### src/rtl/s2p_debounce.sv
// Per-bit debounce filter for the serial-to-parallel expander word.
// Produces change pulses, sticky rise/fall events and a level interrupt.
module s2p_debounce #(
   parameter int              NBIT    = 64,
   parameter int              DEB_CNT = 3,
   parameter logic [NBIT-1:0] RST_VAL = '0
) (
   input  logic            clk,
   input  logic            rst_n,
   input  logic            tick,
   input  logic            din_vld,
   input  logic [NBIT-1:0] din,
   input  logic [NBIT-1:0] rise_en,
   input  logic [NBIT-1:0] fall_en,
   input  logic [NBIT-1:0] evt_clr,
   output logic [NBIT-1:0] dout,
   output logic [NBIT-1:0] chg_pulse,
   output logic [NBIT-1:0] evt_rise,
   output logic [NBIT-1:0] evt_fall,
   output logic            irq
);

   localparam int CW = (DEB_CNT > 1) ? $clog2(DEB_CNT + 1) : 1;
   localparam logic [CW-1:0] LAST = CW'(DEB_CNT - 1);
   localparam logic [CW-1:0] ONE  = CW'(1);

   logic [NBIT-1:0][CW-1:0] cnt_q, cnt_d;
   logic [NBIT-1:0]         dout_q, dout_d;
   logic [NBIT-1:0]         chg_q, chg_d;
   logic [NBIT-1:0]         rise_q, rise_d;
   logic [NBIT-1:0]         fall_q, fall_d;
   logic                    irq_q;
   logic                    upd;

   assign upd = tick & din_vld;

   always_comb begin
      dout_d = dout_q;
      cnt_d  = cnt_q;
      chg_d  = '0;
      if (upd) begin
         for (int i = 0; i < NBIT; i++) begin
            if (din[i] == dout_q[i]) begin
               cnt_d[i] = '0;
            end else if (cnt_q[i] == LAST) begin
               dout_d[i] = din[i];
               cnt_d[i]  = '0;
               chg_d[i]  = 1'b1;
            end else begin
               cnt_d[i] = cnt_q[i] + ONE;
            end
         end
      end
   end

   // Events set on the same edge dout changes; a set beats a clear.
   assign rise_d = (rise_q & ~evt_clr) | (chg_d & dout_d & rise_en);
   assign fall_d = (fall_q & ~evt_clr) | (chg_d & ~dout_d & fall_en);

   always_ff @(posedge clk or negedge rst_n) begin
      if (!rst_n) begin
         cnt_q  <= '0;
         dout_q <= RST_VAL;
         chg_q  <= '0;
         rise_q <= '0;
         fall_q <= '0;
         irq_q  <= 1'b0;
      end else begin
         cnt_q  <= cnt_d;
         dout_q <= dout_d;
         chg_q  <= chg_d;
         rise_q <= rise_d;
         fall_q <= fall_d;
         irq_q  <= |(rise_q | fall_q);
      end
   end

   assign dout      = dout_q;
   assign chg_pulse = chg_q;
   assign evt_rise  = rise_q;
   assign evt_fall  = fall_q;
   assign irq       = irq_q;

endmodule

### config.mk
export PLATFORM = ihp-sg13g2
export DESIGN_NAME = s2p_debounce
export DESIGN_NICKNAME = d
export VERILOG_FILES = /design/src/rtl/s2p_debounce.sv
export SDC_FILE = /design/constraint.sdc
export NUM_CORES = 1
export LEC_CHECK = 0
export ABC_AREA = 1
export BUFFER_PORTS_ARGS = -buffer_cell sg13g2_buf_2
export CORE_ASPECT_RATIO = 1.5
export CORE_MARGIN = 20
export CORE_UTILIZATION = 40
export DETAILED_ROUTE_END_ITERATION = 10
export PLACE_DENSITY = 0.65
export SLEW_MARGIN = 20
export SYNTH_ARGS = -nofsm -noshare
export SYNTH_HDL_FRONTEND = slang
export SYNTH_SLANG_ARGS = --single-unit
export TNS_END_PERCENT = 30
### constraint.sdc
create_clock -name clk -period 1.1 [get_ports clk]
set_input_delay 0.22 -clock clk [delete_from_list [all_inputs] [get_ports clk]]
set_output_delay 0.22 -clock clk [all_outputs]
set_load 0.01 [all_outputs]
### ihp-sg13g2_excerpts/config.mk
# From ihp-sg13g2/config.mk (excerpt)
# The design's config.mk overrides what is set with ?=.
export DONT_USE_CELLS += \
sg13g2_lgcp_1 \
sg13g2_sighold \
sg13g2_slgcp_1 \
sg13g2_dfrbp_2
export CORE_MARGIN ?= 17.5
export PLACE_DENSITY ?= 0.65
export MIN_ROUTING_LAYER    ?= Metal2
export MAX_ROUTING_LAYER    ?= Metal5
### ihp-sg13g2_excerpts/tech.lef
# From ihp-sg13g2/lef/sg13g2_tech.lef (excerpt)
LAYER Metal2
  TYPE ROUTING ;
  DIRECTION VERTICAL ;
  PITCH 0.48 ;
  WIDTH 0.20 ;
END Metal2
LAYER Metal3
  TYPE ROUTING ;
  DIRECTION HORIZONTAL ;
  PITCH 0.42 ;
  WIDTH 0.20 ;
END Metal3
LAYER Metal4
  TYPE ROUTING ;
  DIRECTION VERTICAL ;
  PITCH 0.48 ;
  WIDTH 0.20 ;
END Metal4
LAYER Metal5
  TYPE ROUTING ;
  DIRECTION HORIZONTAL ;
  PITCH 0.42 ;
  WIDTH 0.20 ;
END Metal5
# From ihp-sg13g2/lef/sg13g2_stdcell.lef (excerpt)
SITE CoreSite
  CLASS CORE ;
  SIZE 0.48 BY 3.78 ;
END CoreSite
### ihp-sg13g2_excerpts/setRC.tcl
# From ihp-sg13g2/setRC.tcl (excerpt)
# kohm/um and pF/um, for estimates until the routed wires are extracted.
set_layer_rc -layer Metal2 -resistance 2.53519E-03 -capacitance 1.69121E-04
set_layer_rc -layer Metal3 -resistance 1.54329E-03 -capacitance 1.82832E-04
set_layer_rc -layer Metal4 -resistance 6.31424E-04 -capacitance 1.66454E-04
set_layer_rc -layer Metal5 -resistance 6.84051E-04 -capacitance 8.57431E-05
set_wire_rc -signal -resistance 2.07259E-03 -capacitance 1.73072E-04
set_wire_rc -clock -resistance 2.48603E-03 -capacitance 1.44812E-04
### ihp-sg13g2_excerpts/cells.lib
/* Excerpt of the cell library that the flow read, with its values unchanged. It holds, for a
   selection of cell families, the type with the most instances after synthesis of the first run. It
   also covers part of the worst setup path after layout of the first run. Delay tables are given
   for some arcs of that path. Other cells, attributes and tables are omitted. */
/* ihp-sg13g2/lib/sg13g2_stdcell_typ_1p20V_25C.lib */
library (sg13g2_stdcell_typ_1p20V_25C) {
  delay_model : table_lookup;
  capacitive_load_unit (1,pf);
  leakage_power_unit : "1pW";
  time_unit : "1ns";
  voltage_unit : "1V";
  nom_temperature : 25;
  nom_voltage : 1.2;
  operating_conditions (sg13g2_stdcell_typ_1p20V_25C) {
    process : 1;
    temperature : 25;
    voltage : 1.2;
  }
  lu_table_template (TIMING_DELAY_7x7ds1) {
    variable_1 : input_net_transition;
    variable_2 : total_output_net_capacitance;
  }
  cell (sg13g2_buf_2) {
    area : 9.072;
    pin (X) {
      direction : "output";
      function : "A";
      max_capacitance : 0.6;
      timing () {
        related_pin : "A";
        timing_sense : positive_unate;
        timing_type : combinational;
        cell_rise (TIMING_DELAY_7x7ds1) {
          index_1 ("0.0186, 0.0966, 0.174, 0.3294, 0.6408, 1.263, 2.5074");
          index_2 ("0.001, 0.0468, 0.078, 0.1296, 0.216, 0.36, 0.6");
          values ( \
            "0.0560683, 0.126202, 0.169967, 0.241918, 0.362315, 0.562233, 0.895548", \
            "0.0935084, 0.164723, 0.20844, 0.280341, 0.400506, 0.601202, 0.934418", \
            "0.117733, 0.190429, 0.234213, 0.306203, 0.42641, 0.626761, 0.960431", \
            "0.152792, 0.229717, 0.272788, 0.344359, 0.46425, 0.664215, 0.997503", \
            "0.200937, 0.287749, 0.330368, 0.401223, 0.520785, 0.719891, 1.05289", \
            "0.26609, 0.368462, 0.411913, 0.48229, 0.601108, 0.800279, 1.13212", \
            "0.354724, 0.48041, 0.528316, 0.600564, 0.719995, 0.917843, 1.24889" \
          );
        }
      }
    }
    pin (A) {
      direction : "input";
      capacitance : 0.00261926;
    }
  }
  cell (sg13g2_dfrbpq_1) {
    area : 48.9888;
    cell_leakage_power : 510.516;
    pin (Q) {
      direction : "output";
      function : "IQ";
      max_capacitance : 0.3;
    }
    pin (CLK) {
      direction : "input";
      capacitance : 0.00276968;
    }
    pin (D) {
      direction : "input";
      capacitance : 0.00141962;
    }
    pin (RESET_B) {
      direction : "input";
      capacitance : 0.00508666;
    }
    ff (IQ,IQN) {
      clear : "RESET_B'";
      clocked_on : "CLK";
      next_state : "D";
    }
  }
  cell (sg13g2_inv_1) {
    area : 5.4432;
    cell_leakage_power : 63.0032;
    pin (Y) {
      direction : "output";
      function : "!(A)";
      max_capacitance : 0.3;
    }
    pin (A) {
      direction : "input";
      capacitance : 0.00286745;
    }
  }
  cell (sg13g2_nand2_1) {
    area : 7.2576;
    cell_leakage_power : 81.2456;
    pin (Y) {
      direction : "output";
      function : "!(A*B)";
      max_capacitance : 0.3;
      timing () {
        related_pin : "B";
        timing_sense : negative_unate;
        timing_type : combinational;
        cell_fall (TIMING_DELAY_7x7ds1) {
          index_1 ("0.0186, 0.0966, 0.174, 0.3294, 0.6408, 1.263, 2.5074");
          index_2 ("0.001, 0.0234, 0.039, 0.0648, 0.108, 0.18, 0.3");
          values ( \
            "0.0350609, 0.128175, 0.191859, 0.297118, 0.473446, 0.766725, 1.25585", \
            "0.0596944, 0.16506, 0.229528, 0.335047, 0.5114, 0.805367, 1.2942", \
            "0.0739712, 0.196359, 0.264002, 0.370969, 0.547623, 0.84148, 1.33094", \
            "0.0923331, 0.247586, 0.323694, 0.43819, 0.618674, 0.913244, 1.40263", \
            "0.116725, 0.327295, 0.421046, 0.55329, 0.750662, 1.05624, 1.54838", \
            "0.151386, 0.445147, 0.56843, 0.735453, 0.970356, 1.31214, 1.83084", \
            "0.202186, 0.606791, 0.781096, 1.00635, 1.30755, 1.72415, 2.31785" \
          );
        }
      }
    }
    pin (A) {
      direction : "input";
      capacitance : 0.00288593;
    }
    pin (B) {
      direction : "input";
      capacitance : 0.00297812;
    }
  }
  cell (sg13g2_nor2_1) {
    area : 7.2576;
    pin (Y) {
      direction : "output";
      function : "!(A+B)";
      max_capacitance : 0.3;
      timing () {
        related_pin : "B";
        timing_sense : negative_unate;
        timing_type : combinational;
        cell_rise (TIMING_DELAY_7x7ds1) {
          index_1 ("0.0186, 0.0966, 0.174, 0.3294, 0.6408, 1.263, 2.5074");
          index_2 ("0.001, 0.0234, 0.039, 0.0648, 0.108, 0.18, 0.3");
          values ( \
            "0.0354437, 0.167884, 0.257977, 0.406183, 0.654438, 1.06774, 1.75696", \
            "0.0583183, 0.203188, 0.293381, 0.442158, 0.690831, 1.10461, 1.79402", \
            "0.0706742, 0.236449, 0.327929, 0.476635, 0.725244, 1.14, 1.82824", \
            "0.0875366, 0.294866, 0.395804, 0.54924, 0.798443, 1.21217, 1.90141", \
            "0.110238, 0.382659, 0.507416, 0.682432, 0.944948, 1.36212, 2.05097", \
            "0.139966, 0.503209, 0.664244, 0.885028, 1.19355, 1.64636, 2.34522", \
            "0.178398, 0.659607, 0.878351, 1.16965, 1.5666, 2.11326, 2.89652" \
          );
        }
      }
    }
    pin (A) {
      direction : "input";
      capacitance : 0.00304068;
    }
    pin (B) {
      direction : "input";
      capacitance : 0.00291906;
    }
  }
  cell (sg13g2_o21ai_1) {
    area : 9.072;
    cell_leakage_power : 126.64;
    pin (Y) {
      direction : "output";
      function : "!((A1+A2)*B1)";
      max_capacitance : 0.3;
    }
    pin (A1) {
      direction : "input";
      capacitance : 0.00337155;
    }
    pin (A2) {
      direction : "input";
      capacitance : 0.0033406;
    }
    pin (B1) {
      direction : "input";
      capacitance : 0.00320963;
    }
  }
}
Word-level counts from Yosys, hierarchy flattened
Index checks and enable logic that the tools add are counted. W data, S select, Z words.

Flip-flop bits (word level): 385. Bits of input ports: 260. Logic and storage cells: 660.

Add/subtract/negate cells: 64. Eq/ne operators: 128. Multiplexer cells: 386. Bitwise gates (word level): 12. Reduce and logical (&&, ||, !) cells: 1.

Operators with widths (number): $and A64 B64 Y64 (6); $mux W1 (256); $mux W2 (128); $or A64 B64 Y64 (3); $add A2 B1 Y2 const B (64); $eq A2 B2 Y1 const B (64); $mux W64 (2); $not A64 Y64 (2); $eq A1 B1 Y1 (64); $reduce_or A64 Y1 (1); $and A1 B1 Y1 (1).

Longest topological paths before layout
Gate-level depths: netlist of the first run.

Word-level depth: 8. Gate-level depth with buffers: 8. Depth with buffers taken out: 8.

Least setup slack after synthesis of the first run
Ideal clock, no wire load.

Path kind: input -> register. Start: in din_vld. End: reg rise_q[17], in the netlist evt_rise[17]. Setup time: 127 ps. Data arrival time: 774 ps. Path slack: 200 ps. Cell stages on the path: 7. Path buffers: 3. Cell sequence: nand2_2 buf_4 buf_16 buf_16 nor3_2 nand4_1 o21ai_1.

Cells in the longest elaborated chain, start to end: 5. Elaborated cells on any way between the ends: 6. Those cells by class: mux: 2; bitwise: 4.

RTL lines: start: declaration (line 11) `input logic din_vld,`; $and A1 B1 Y1 (*) (line 35) `assign upd = tick & din_vld;`; $mux W64 (line 41) `if (upd) begin`; $and A64 B64 Y64 (*) (2 in a row) (line 57) `assign rise_d = (rise_q & ~evt_clr) | (chg_d & dout_d & rise_en);`; $or A64 B64 Y64 (*) (line 57); net rise_d[17] (line 30) `logic [NBIT-1:0] rise_q, rise_d;`; end signal: assignment (line 72) `rise_q <= rise_d;`; end: declaration (line 30).

The timed path passes the listed nets; every way through them passes the cells marked *. A chain may end at the register's enable or synchronous reset.

Worst setup path after layout of the first run
Start: reg rise_q[51], in the netlist evt_rise[51]. End: reg irq_q, in the netlist irq.

Cells in the longest elaborated chain, start to end: 2.

RTL lines: $or A64 B64 Y64 (line 74) `irq_q <= |(rise_q | fall_q);`; $reduce_or A64 Y1 (line 74); end signal: assignment (line 74); end: declaration (line 32) `logic irq_q;`.

No other way between the ends.

Use of the excerpt's cells after synthesis of the first run
Cells by type: dfrbpq_1 (number 385, area 18860.7 um^2); inv_1 (number 308, area 1676.5 um^2); o21ai_1 (number 256, area 2322.4 um^2); nand2_1 (number 148, area 1074.1 um^2); nor2_1 (number 118, area 856.4 um^2); buf_2 (number 21, area 190.5 um^2); types not in the excerpt (15) (number 529, area 6315.9 um^2); all cells (number 1765, area 31296.6 um^2).

Worst setup path after layout of the first run, arc by arc
With extracted wires. A load is pins plus wire; the timer also models wire resistance, so a delay can differ from the table's value at that load.

Path kind: register -> register. Clock arrival at the launching flip-flop: 0.2832 ns.

Arcs: dfrbpq_1 (timing arc CLK->Q, edges rise->fall, wire delay to the input 0.0000 ns, input transition 0.0244 ns, output load 0.0090 pF, arc delay 0.1766 ns); inv_1 (timing arc A->Y, edges fall->rise, wire delay to the input 0.0001 ns, input transition 0.0363 ns, output load 0.0090 pF, arc delay 0.0496 ns); nand2_1 (timing arc B->Y, edges rise->fall, wire delay to the input 0.0001 ns, input transition 0.0459 ns, output load 0.0062 pF, arc delay 0.0661 ns); nor2_1 (timing arc A->Y, edges fall->rise, wire delay to the input 0.0001 ns, input transition 0.0497 ns, output load 0.0071 pF, arc delay 0.0878 ns); nand2_1 (timing arc A->Y, edges rise->fall, wire delay to the input 0.0001 ns, input transition 0.0767 ns, output load 0.0058 pF, arc delay 0.0702 ns); nor2_1 (timing arc B->Y, edges fall->rise, wire delay to the input 0.0001 ns, input transition 0.0530 ns, output load 0.0040 pF, arc delay 0.0641 ns); buf_2 (timing arc A->X, edges rise->rise, wire delay to the input 0.0000 ns, input transition 0.0564 ns, output load 0.0228 pF, arc delay 0.1075 ns); nand2_1 (timing arc B->Y, edges rise->fall, wire delay to the input 0.0008 ns, input transition 0.0569 ns, output load 0.0050 pF, arc delay 0.0648 ns); buf_4 (timing arc A->X, edges fall->fall, wire delay to the input 0.0000 ns, input transition 0.0458 ns, output load 0.0094 pF, arc delay 0.0813 ns); nor2_1 (timing arc A->Y, edges fall->rise, wire delay to the input 0.0002 ns, input transition 0.0231 ns, output load 0.0034 pF, arc delay 0.0574 ns); nand2_1 (timing arc A->Y, edges rise->fall, wire delay to the input 0.0000 ns, input transition 0.0512 ns, output load 0.0027 pF, arc delay 0.0472 ns).

Data arrival time: 1.1574 ns. Required time: 1.2688 ns. Path slack: 0.1115 ns.

==> results of run 1 <==
==> metrics by stage <==
| stage | util (%) | total power, mW | cells |
|---|---|---|---|
| final | 53.6 | 45.9 | 2551 |
| after detailed placement | 49.5 | 33.1 | 2480 |
| after floorplan | - | 29.4 | 1765 |
| after global routing | 53.6 | 47.7 | 2551 |
| after global placement | 49.5 | 32.8 | 2474 |
| after CTS | 53.5 | 46.1 | 2547 |
==> state kept, by name, summed over array words and instances (netlist names) <==
name / count
cnt_q: 128
chg_pulse: 64
dout: 64
evt_fall: 64
evt_rise: 64
irq: 1
==> report_power, final <==
group	internal, mW	switching [mW]	total, mW
clock	8.71	4.22	12.9
combinational	3.21	4.34	7.55
sequential	23.7	1.77	25.4
==> metal layers <==
| layer | track usage (%) | up-vias | routed length, µm |
|---|---|---|---|
| Metal1 | - | 7803 | - |
| Metal2 | 22.2 | 6838 | 38800 |
| Metal3 | 15.8 | 196 | 35500 |
| Metal4 | 0.203 | 0 | 1390 |
| Metal5 | 0 | - | 0 |
==> layout by cell type, fill, tap and decap left out, types with 26 or more instances in the layout <==
cell type    n
buf_16      70
nor4_1      51
nor2_1     110
a21oi_1     26
xnor2_1     64
buf_8       30
o21ai_1    256
nand3_1     77
inv_1      307
nor3_2      65
dfrbpq_1   385
a21o_1      51
nand4_1    115
and2_1      51
buf_2      554
nand2_1    138
buf_1      143
==> cells by family after synthesis <==
family	count (synthesis)
buf+inv	344
xor+xnor	64
compound gates	333
flops	385
simple gates	639
==> final timing paths <==
path | end | slack (ns) | from
setup / recovery | irq | 0.11 | evt_rise[51]
min in group asynchronous | evt_fall[51] | 0.20 | rst_n
hold reg to reg | evt_fall[20] | 0.31 | evt_fall[20]
setup reg to reg | irq | 0.11 | evt_rise[51]
max in group asynchronous | dout[3] | 0.28 | rst_n
hold / removal | evt_rise[25] | 0.08 | evt_clr[25]
==> layout make-up <==
class                   count  area, µm²
clock buffers              66       2990
clock inverters             1       5.44
fillers                  4180      35600
inverters                 308       1680
multi-input cells        1036      10300
flip-flops and latches    385      18900
repair buffers            755       7310
==> critical path: cells and delay by family, from the launching register on <==
| kind | cells | cell delay [ns] |
|---|---|---|
| and+or+nand+nor | 7 | 0.46 |
| buffers and inverters | 3 | 0.24 |
| DFF | 1 | 0.18 |
==> repair_timing <==
item                                    CTS  global route
gates resized for setup                   1            20
hold buffers                              0             4
endpoints found under the setup margin    1             1
hold endpoints to repair                  0             5
pin swaps                                 0             1
==> results_dict.tcl, run 1 <==
set metrics [dict create \
    setup_viol 0 \
    fp-row-count 89 \
    wl_um 75700 \
    synth_compound_area_share_pct 10.2 \
    fin_nets 2804 \
    drv_cap 0 \
    min_path_type "input port to flip-flop" \
    synth_nets 2025 \
    yosysMostFrequentCell "dfrbpq_1" \
    well_tap_count 0 \
    worstPathCellList "inv_1, nand2_1, nor2_1, nand2_1, nor2_1, buf_2, nand2_1, buf_4, nor2_1, nand2_1" \
    wl_per_cell_um 29.7 \
    die_h_um 383 \
    post-place-ws_ns -0.117 \
    clock_skew_ns 0.00697 \
    p_per_area_nw_per_um2 1120 \
    maxSlewViolCount 0 \
    synth-seq-cells 385 \
    setup_ws_ns 0.111 \
    reg2reg_depth 10 \
    grt-ovfl-total 0 \
    synthMuxAreaShare_pct 0 \
    ctsLongestPathBuffers 3 \
    ios 517 \
    area_growth_pct 31.4 \
    worstSetupStartpointType "flip-flop" \
    cp_slowest_cell "dfrbpq_1" \
    synthTopCellsByArea "dfrbpq_1 (60%), o21ai_1 (7.4%), inv_1 (5.4%), nand4_1 (4.0%), nand2_1 (3.4%)" \
    synth_comb_area_leader "simple AND/OR/NAND/NOR gates" \
    vias 14800 \
    p_leak_nw 2520 \
    worst_ep_arrival_time_ns 1.16 \
    dr.pass1.iters 5 \
    drcViolationCount 0 \
    cts_setup_buffers 0 \
    drive_gt1_share_pct 29.8 \
    grt_pass1_vias 15800 \
    synth_cell_type_count 21 \
    coreArea_um2 76700 \
    fp.dieW_um 268 \
    ys.flop_type "dfrbpq_1" \
    vdd_drop_max_uv 68700 \
    grt_usage_pct 9.40 \
    gp_congestion 0.624 \
    cp.required_ns 1.27 \
    drt_first_iter_violations 539 \
    finalCritPeriodShare_pct 89.9 \
    ys_seq_area_share_pct 60.3 \
    critPathMostFrequentCell "nand2_1" \
    ant_nets 0 \
    rsz0062_at_grt "no" \
    syn_area_per_cell_um2 17.7 \
    yosys.area.top_type "dfrbpq_1" \
    dieArea_um2 103000 \
    io_buffers 516 \
    avgViaCountPerCell 5.82 \
    synth_simple_gate_area_share_pct 19.4 \
    grt_antenna_before_repair 0 \
    cts_tree "done" \
    ys_warn_count 1 \
    design_area_um2 41100 \
    synth_top_area_share_pct 60.3 \
    hold_depth 2 \
    insertedDiodeCount 0 \
    synth_common_cells "dfrbpq_1 (385), inv_1 (308), o21ai_1 (256)" \
    worstSkewPairLatency_ns 0.29 \
    grt_start_max_net_pins 9 \
    worstSetupEndpointType "flip-flop" \
    hold_violations 0 \
    worst_pin_slew_ns 0.237 \
    critPathKind "flip-flop to flip-flop" \
    finalCriticalPeriod_ns 0.989 \
    slew_headroom_pct 90.5 \
    cts.clk_slew.worst_paths_ns 0.03 \
    synth_cells 1765 \
    start_util_pct 40.8 \
    dp_hpwl_um 62700 \
    status "finished, final reports clean" \
    syn_area_um2 31300 \
    fmax_ghz 1.01 \
    htreeDepth 3 \
    placed_area_um2 38000 \
    synth_xor_area_share_pct 2.97 \
    setup_tns_ns 0 \
    drv_fanout 0 \
    clock-root-buffer "buf_16" \
    whs_ns 0.0807 \
    cts_buffers 58 \
    crit_path_max_incr_delay_ns 0.18 \
    cts.sinks 385 \
    grt_pass1_wl_um 113000 \
    worstPathMaxFanout 2 \
]
Note: power is estimated with default switching activity, not from simulation.
==> run 2: changes to the inputs <==
CORE_ASPECT_RATIO = 1.4   (was 1.5)
==> run 2 against run 1 <==
Clock power is essentially flat. First-iteration DRC count rose by 32%. Final area down 0.12%. Largest cell class unchanged. Maximum frequency grew 0.76%. Die area is 0.14% lower. Highest routed layer unchanged. Sequential power hardly changed. Combinational power down 0.7%. Flip-flop and latch count did not move. Routed wire length down 1.3%. Register-to-register slack barely moved. Utilization decreased by 0.11 points. Largest power group unchanged.
==> results_dict.tcl, run 2 (synthesis results as in run 1) <==
set metrics [dict create \
    vias 14800 \
    worstPathCellList "inv_1, nand2_1, nor2_1, nand2_1, nor2_1, nand2_1, nor2_1, nand2_1" \
    worstSetupEndpointType "flip-flop" \
    avgViaCountPerCell 5.84 \
    setup_viol 0 \
    design_area_um2 41100 \
    vdd_drop_max_uv 14900 \
    insertedDiodeCount 0 \
    grt_pass1_vias 15300 \
    p_per_area_nw_per_um2 1120 \
    cp.required_ns 1.27 \
    min_path_type "input port to flip-flop" \
    finalCriticalPeriod_ns 0.981 \
    die_h_um 371 \
    crit_path_max_incr_delay_ns 0.18 \
    instances_no_fill 2530 \
    wl_per_cell_um 29.5 \
    grt_usage_pct 9.29 \
    grt-ovfl-total 0 \
    fp.dieW_um 276 \
    area_growth_pct 31.3 \
    cts_setup_buffers 0 \
    ctsLongestPathBuffers 3 \
    drt_first_iter_violations 709 \
    start_util_pct 40.8 \
    clock_skew_ns 0.00765 \
    critPathMostFrequentCell "nand2_1" \
    cts.sinks 385 \
    io_buffers 516 \
    total_power_mw 45.9 \
    layout_commonest_cell "buf_2" \
    slew_headroom_pct 89.9 \
    worst_ep_arrival_time_ns 1.15 \
    dp.cells 2463 \
    placed_area_um2 38000 \
    hold_path.startpoint "evt_clr[5]" \
    finalCritPeriodShare_pct 89.2 \
    grt_pass1_wl_um 111000 \
    gp_congestion 0.627 \
    dr.pass1.iters 4 \
    layout_common_cells "buf_2 (549), dfrbpq_1 (385), inv_1 (309), o21ai_1 (256), nand2_1 (145)" \
    setup_tns_ns 0 \
    crit_path_start "evt_fall[3]" \
    well_tap_count 0 \
    cts_tree "done" \
    ctsHoldBuffers 0 \
    drv_fanout 0 \
    clock-root-buffer "buf_16" \
    coreArea_um2 76800 \
    fp-row-count 86 \
    cp_top_family "simple AND/OR/NAND/NOR gates" \
    maxSlewViolCount 0 \
    hold_violations 0 \
    drcViolationCount 0 \
    status "finished, final reports clean" \
    grt_start_max_net_pins 9 \
    wl_um 74700 \
    cp_slowest_cell "dfrbpq_1" \
    dieArea_um2 103000 \
    drive_gt1_share_pct 29.9 \
    critPathBufInv 1 \
    cts.clk_slew.worst_paths_ns 0.03 \
    grt_antenna_before_repair 0 \
    fin_nets 2783 \
    drv_cap 0 \
    dp_hpwl_um 61700 \
    ios 517 \
    critPathKind "flip-flop to flip-flop" \
    htreeDepth 3 \
    worstSkewPairLatency_ns 0.29 \
    worstSetupStartpointType "flip-flop" \
    ant_nets 0 \
    top_register "cnt_q" \
    cts_buffers 58 \
    nFillCells 4175 \
    fmax_ghz 1.02 \
    worst_pin_slew_ns 0.252 \
    rsz0062_at_grt "no" \
    reg2reg_from "evt_fall[3]" \
    p_leak_nw 2530 \
    largest_reg_flops 128 \
    worstPathMaxFanout 2 \
]
[run 2: worst paths after layout]
kind,endpoint,depth (start not counted),slack (ns)
worst max-delay path,irq,8,0.12
worst min-delay path,evt_fall[5],2,0.08
worst max register to register,irq,8,0.12
worst min register to register,evt_fall[20],2,0.30
max in group asynchronous,evt_rise[2],6,0.25
min in group asynchronous,cnt_q[105],1,0.23
[run 2: where the power goes]
part / total [mW] / internal (mW) / switching [mW]
logic: 7.50 / 3.20 / 4.30
clock network: 12.9 / 8.71 / 4.23
registers: 25.5 / 23.7 / 1.79
total: 45.9 / 35.6 / 10.3
[run 2: stage by stage]
step	hold WS, ns	worst slack [ns]	util [%]
final	0.0838	0.119	53.5
after global routing	0.0229	0.0100	53.5
after CTS	0.0249	0.00386	53.5
after detailed placement	0.296	-0.200	49.6
after global placement	0.293	-0.196	49.5
after floorplan	0.286	0.200	-
[run 2: cell type report]
type / instances / area, µm² / area share, %
multi-input cells: 1036 / 10300 / 25.0
flip-flops and latches: 385 / 18900 / 45.9
repair buffers: 734 / 7300 / 17.8
clock inverters: 1 / 5.44 / 0.0132
inverters: 308 / 1680 / 4.08
clock buffers: 66 / 2990 / 7.29
[run 2: metal layers]
layer   track usage, %  vias to the layer above  wire [µm]
Metal1               -                     7763          -
Metal2            22.3                     6806      38700
Metal3            15.4                      204      35000
Metal4          0.0876                        0       1080
Metal5               0                        -          0
[run 2: timing repair]
item,4_1_cts,5_1_grt
endpoints found under the setup margin,1,1
gates resized for setup,2,9
pin swaps,0,1
==> run 3: changes to the inputs <==
ABC_AREA = unset   (was 1)
PLACE_DENSITY = 0.66   (was 0.65)
==> run 3 against run 2 <==
The run now ends with negative setup slack unresolved. Clock power hardly changed. Flip-flop and latch count stayed put. Count of clock-buffer cells in the layout stayed put. Highest routed layer unchanged.
==> results_dict.tcl, run 3 <==
set metrics [dict create \
    min_to "evt_fall[49]" \
    wl_per_cell_um 34.5 \
    drive_gt1_share_pct 32.6 \
    worstPathCellList "nor4_1, buf_1, nand4_1, nor4_2, nand2_1" \
    io_buffers 516 \
    status "complete, but fails checks" \
    cts_tree "done" \
    placed_area_um2 37400 \
    reg2reg_from "evt_fall[5]" \
    well_tap_count 0 \
    worstPathMaxFanout 3 \
    synth_top_area_share_pct 62.0 \
    cp.required_ns 1.26 \
    worst_ep_arrival_time_ns 1.38 \
    drv_cap 0 \
    syn_area_per_cell_um2 21.4 \
    grt_antenna_before_repair 0 \
    gp_congestion 0.635 \
    instances_no_fill 2235 \
    die_h_um 366 \
    top_register "cnt_q" \
    dieArea_um2 100000 \
    vdd_drop_max_uv 15800 \
    ios 517 \
    crit_path_max_incr_delay_ns 0.28 \
    grt-ovfl-total 0 \
    maxSlewViolCount 0 \
    area_growth_pct 33.2 \
    largest_reg_flops 128 \
    yosysMostFrequentCell "dfrbpq_1" \
    whs_ns 0.112 \
    rr_endpoint "irq" \
    critPathBufInv 1 \
    worst_pin_slew_ns 0.317 \
    p_leak_nw 2450 \
    design_area_um2 40500 \
    metal2_usage_pct 21.8 \
    layout_common_cells "buf_2 (564), dfrbpq_1 (382), o21ai_1 (182), nand3b_1 (138), buf_1 (136)" \
    post-place-ws_ns -0.372 \
    worstSetupEndpointType "flip-flop" \
    dp.cells 2166 \
    ys_warn_count 1 \
    dp_hpwl_um 63300 \
    setup_tns_ns -0.116 \
    cp_top_family "simple AND/OR/NAND/NOR gates" \
    use_metal4_pct 0.0941 \
    multi_input_area_um2 10600 \
    synth_cells 1424 \
    r2r_setup_slack_ns -0.12 \
    clock-root-buffer "buf_16" \
    cts.sinks 385 \
    hold_path.startpoint "fall_en[49]" \
    grt_pass1_wl_um 111000 \
    ys.flop_type "dfrbpq_1" \
    wl_um 77000 \
    cts.clk_slew.worst_paths_ns 0.03 \
    worstSetupStartpointType "flip-flop" \
    reg2reg_depth 5 \
    start_util_pct 40.7 \
    nFillCells 4014 \
    finalCriticalPeriod_ns 1.22 \
    avgViaCountPerCell 6.14 \
    drv_fanout 0 \
    grt_start_max_net_pins 9 \
    ant_nets 0 \
    cts_buffers 58 \
    fin_nets 2488 \
    layout_commonest_cell "buf_2" \
    min_path_type "input port to flip-flop" \
    ys_seq_area_share_pct 62.0 \
    grt_usage_pct 9.69 \
    violations "negative setup slack" \
    critPathKind "flip-flop to flip-flop" \
    top_usage_layer "Metal2" \
    syn_area_um2 30400 \
    ctsHoldBuffers 0 \
    insertedDiodeCount 0 \
    synth_nets 1684 \
    synth-seq-cells 385 \
    finalCritPeriodShare_pct 111 \
    worstSkewPairLatency_ns 0.28 \
    metal3_usage_pct 17.2 \
    drcViolationCount 0 \
    clock_skew_ns 0.00525 \
    ctsLongestPathBuffers 3 \
    cp_slowest_cell "nor4_1" \
    setup_ws_ns -0.116 \
    fp-row-count 85 \
    vias 13700 \
    grt_pass1_vias 14800 \
    coreArea_um2 74800 \
    synth_common_cells "dfrbpq_1 (385), o21ai_1 (182), nand3b_1 (138)" \
    hold_violations 0 \
    yosys.area.top_type "dfrbpq_1" \
    fp.dieW_um 273 \
    dr.pass1.iters 5 \
    drt_first_iter_violations 676 \
    slew_headroom_pct 87.4 \
    seq_area_um2 18900 \
    htreeDepth 3 \
    setup_viol 1 \
    fmax_ghz 0.822 \
    synth_cell_type_count 21 \
    rsz0062_at_grt "yes" \
    synthTopCellsByArea "dfrbpq_1 (62%), nand3b_1 (5.8%), o21ai_1 (5.4%), mux2_1 (4.4%), nand2b_1 (3.8%)" \
    p_per_area_nw_per_um2 1130 \
    hold_depth 3 \
]
run 3: cell count changes in the layout (fill, tap and decap cells not counted), sizes merged, moves of 74 or more:
cell,before,now
nand2b,0,128
nand4,115,8
nand3b,0,138
nand2,149,2
mux2,0,74
o21ai,256,182
inv,309,65
run 3: metal layers:
metal	part of all wire, %	wire, µm
Metal4	1.5	1130
Metal2	48	37000
Metal5	0	0
Metal3	51	38900
run 3: per-stage QoR:
stage | power, mW | util [%]
floorplan | 29.4 | -
global placement | 32.6 | 50.0
detailed placement | 33.0 | 50.0
CTS | 46.0 | 54.1
global route | 47.4 | 54.1
finish | 45.8 | 54.1
run 3: cell type report:
cell class / count / area share [%]
Inverter: 64 / 0.860
Clock inverter: 1 / 0.0134
Multi-Input combinational cell: 931 / 26.2
Clock buffer: 66 / 7.39
Timing Repair Buffer: 788 / 19.0
Sequential cell: 385 / 46.6
run 3: power by group:
| part | internal [mW] | switching, mW | total [mW] |
|---|---|---|---|
| clock | 8.71 | 4.19 | 12.9 |
| combinational | 3.91 | 3.39 | 7.30 |
| sequential | 23.6 | 1.99 | 25.6 |
run 3: worst max-delay path by stage:
| stage | start | endpoint | slack, ns | cells after the start |
|---|---|---|---|---|
| 6_report | evt_fall[5] | irq | -0.12 | 5 |
| 4_1_cts | evt_fall[47] | irq | -0.20 | 6 |
| 3_3_place_gp | evt_fall[50] | irq | -0.39 | 6 |
| 3_5_place_dp | evt_fall[50] | irq | -0.37 | 6 |
| 5_1_grt | evt_fall[49] | irq | -0.22 | 6 |
| 2_1_floorplan | din_vld | dout[10] | 0.18 | 5 |
run 3: kinds of logic after synthesis:
group,after synthesis,share of synthesized area (%)
compound gates,246,8.04
xor+xnor,64,3.05
buf+inv,108,3.35
flops,385,62.0
mux,74,4.42
simple gates,547,19.1
run 3: worst register-to-register path: cells and delay by family (launching register included):
| family | cells | stage delay [ns] |
|---|---|---|
| DFF | 1 | 0.19 |
| and+or+nand+nor | 4 | 0.72 |
| buffers and inverters | 1 | 0.18 |
run 3: timing repair:
| action | 4_1_cts | 5_1_grt |
|---|---|---|
| setup endpoints to repair | 1 | 2 |
| pin swaps | 3 | 4 |
| setup buffers | 2 | 0 |
| resized for setup | 6 | 5 |
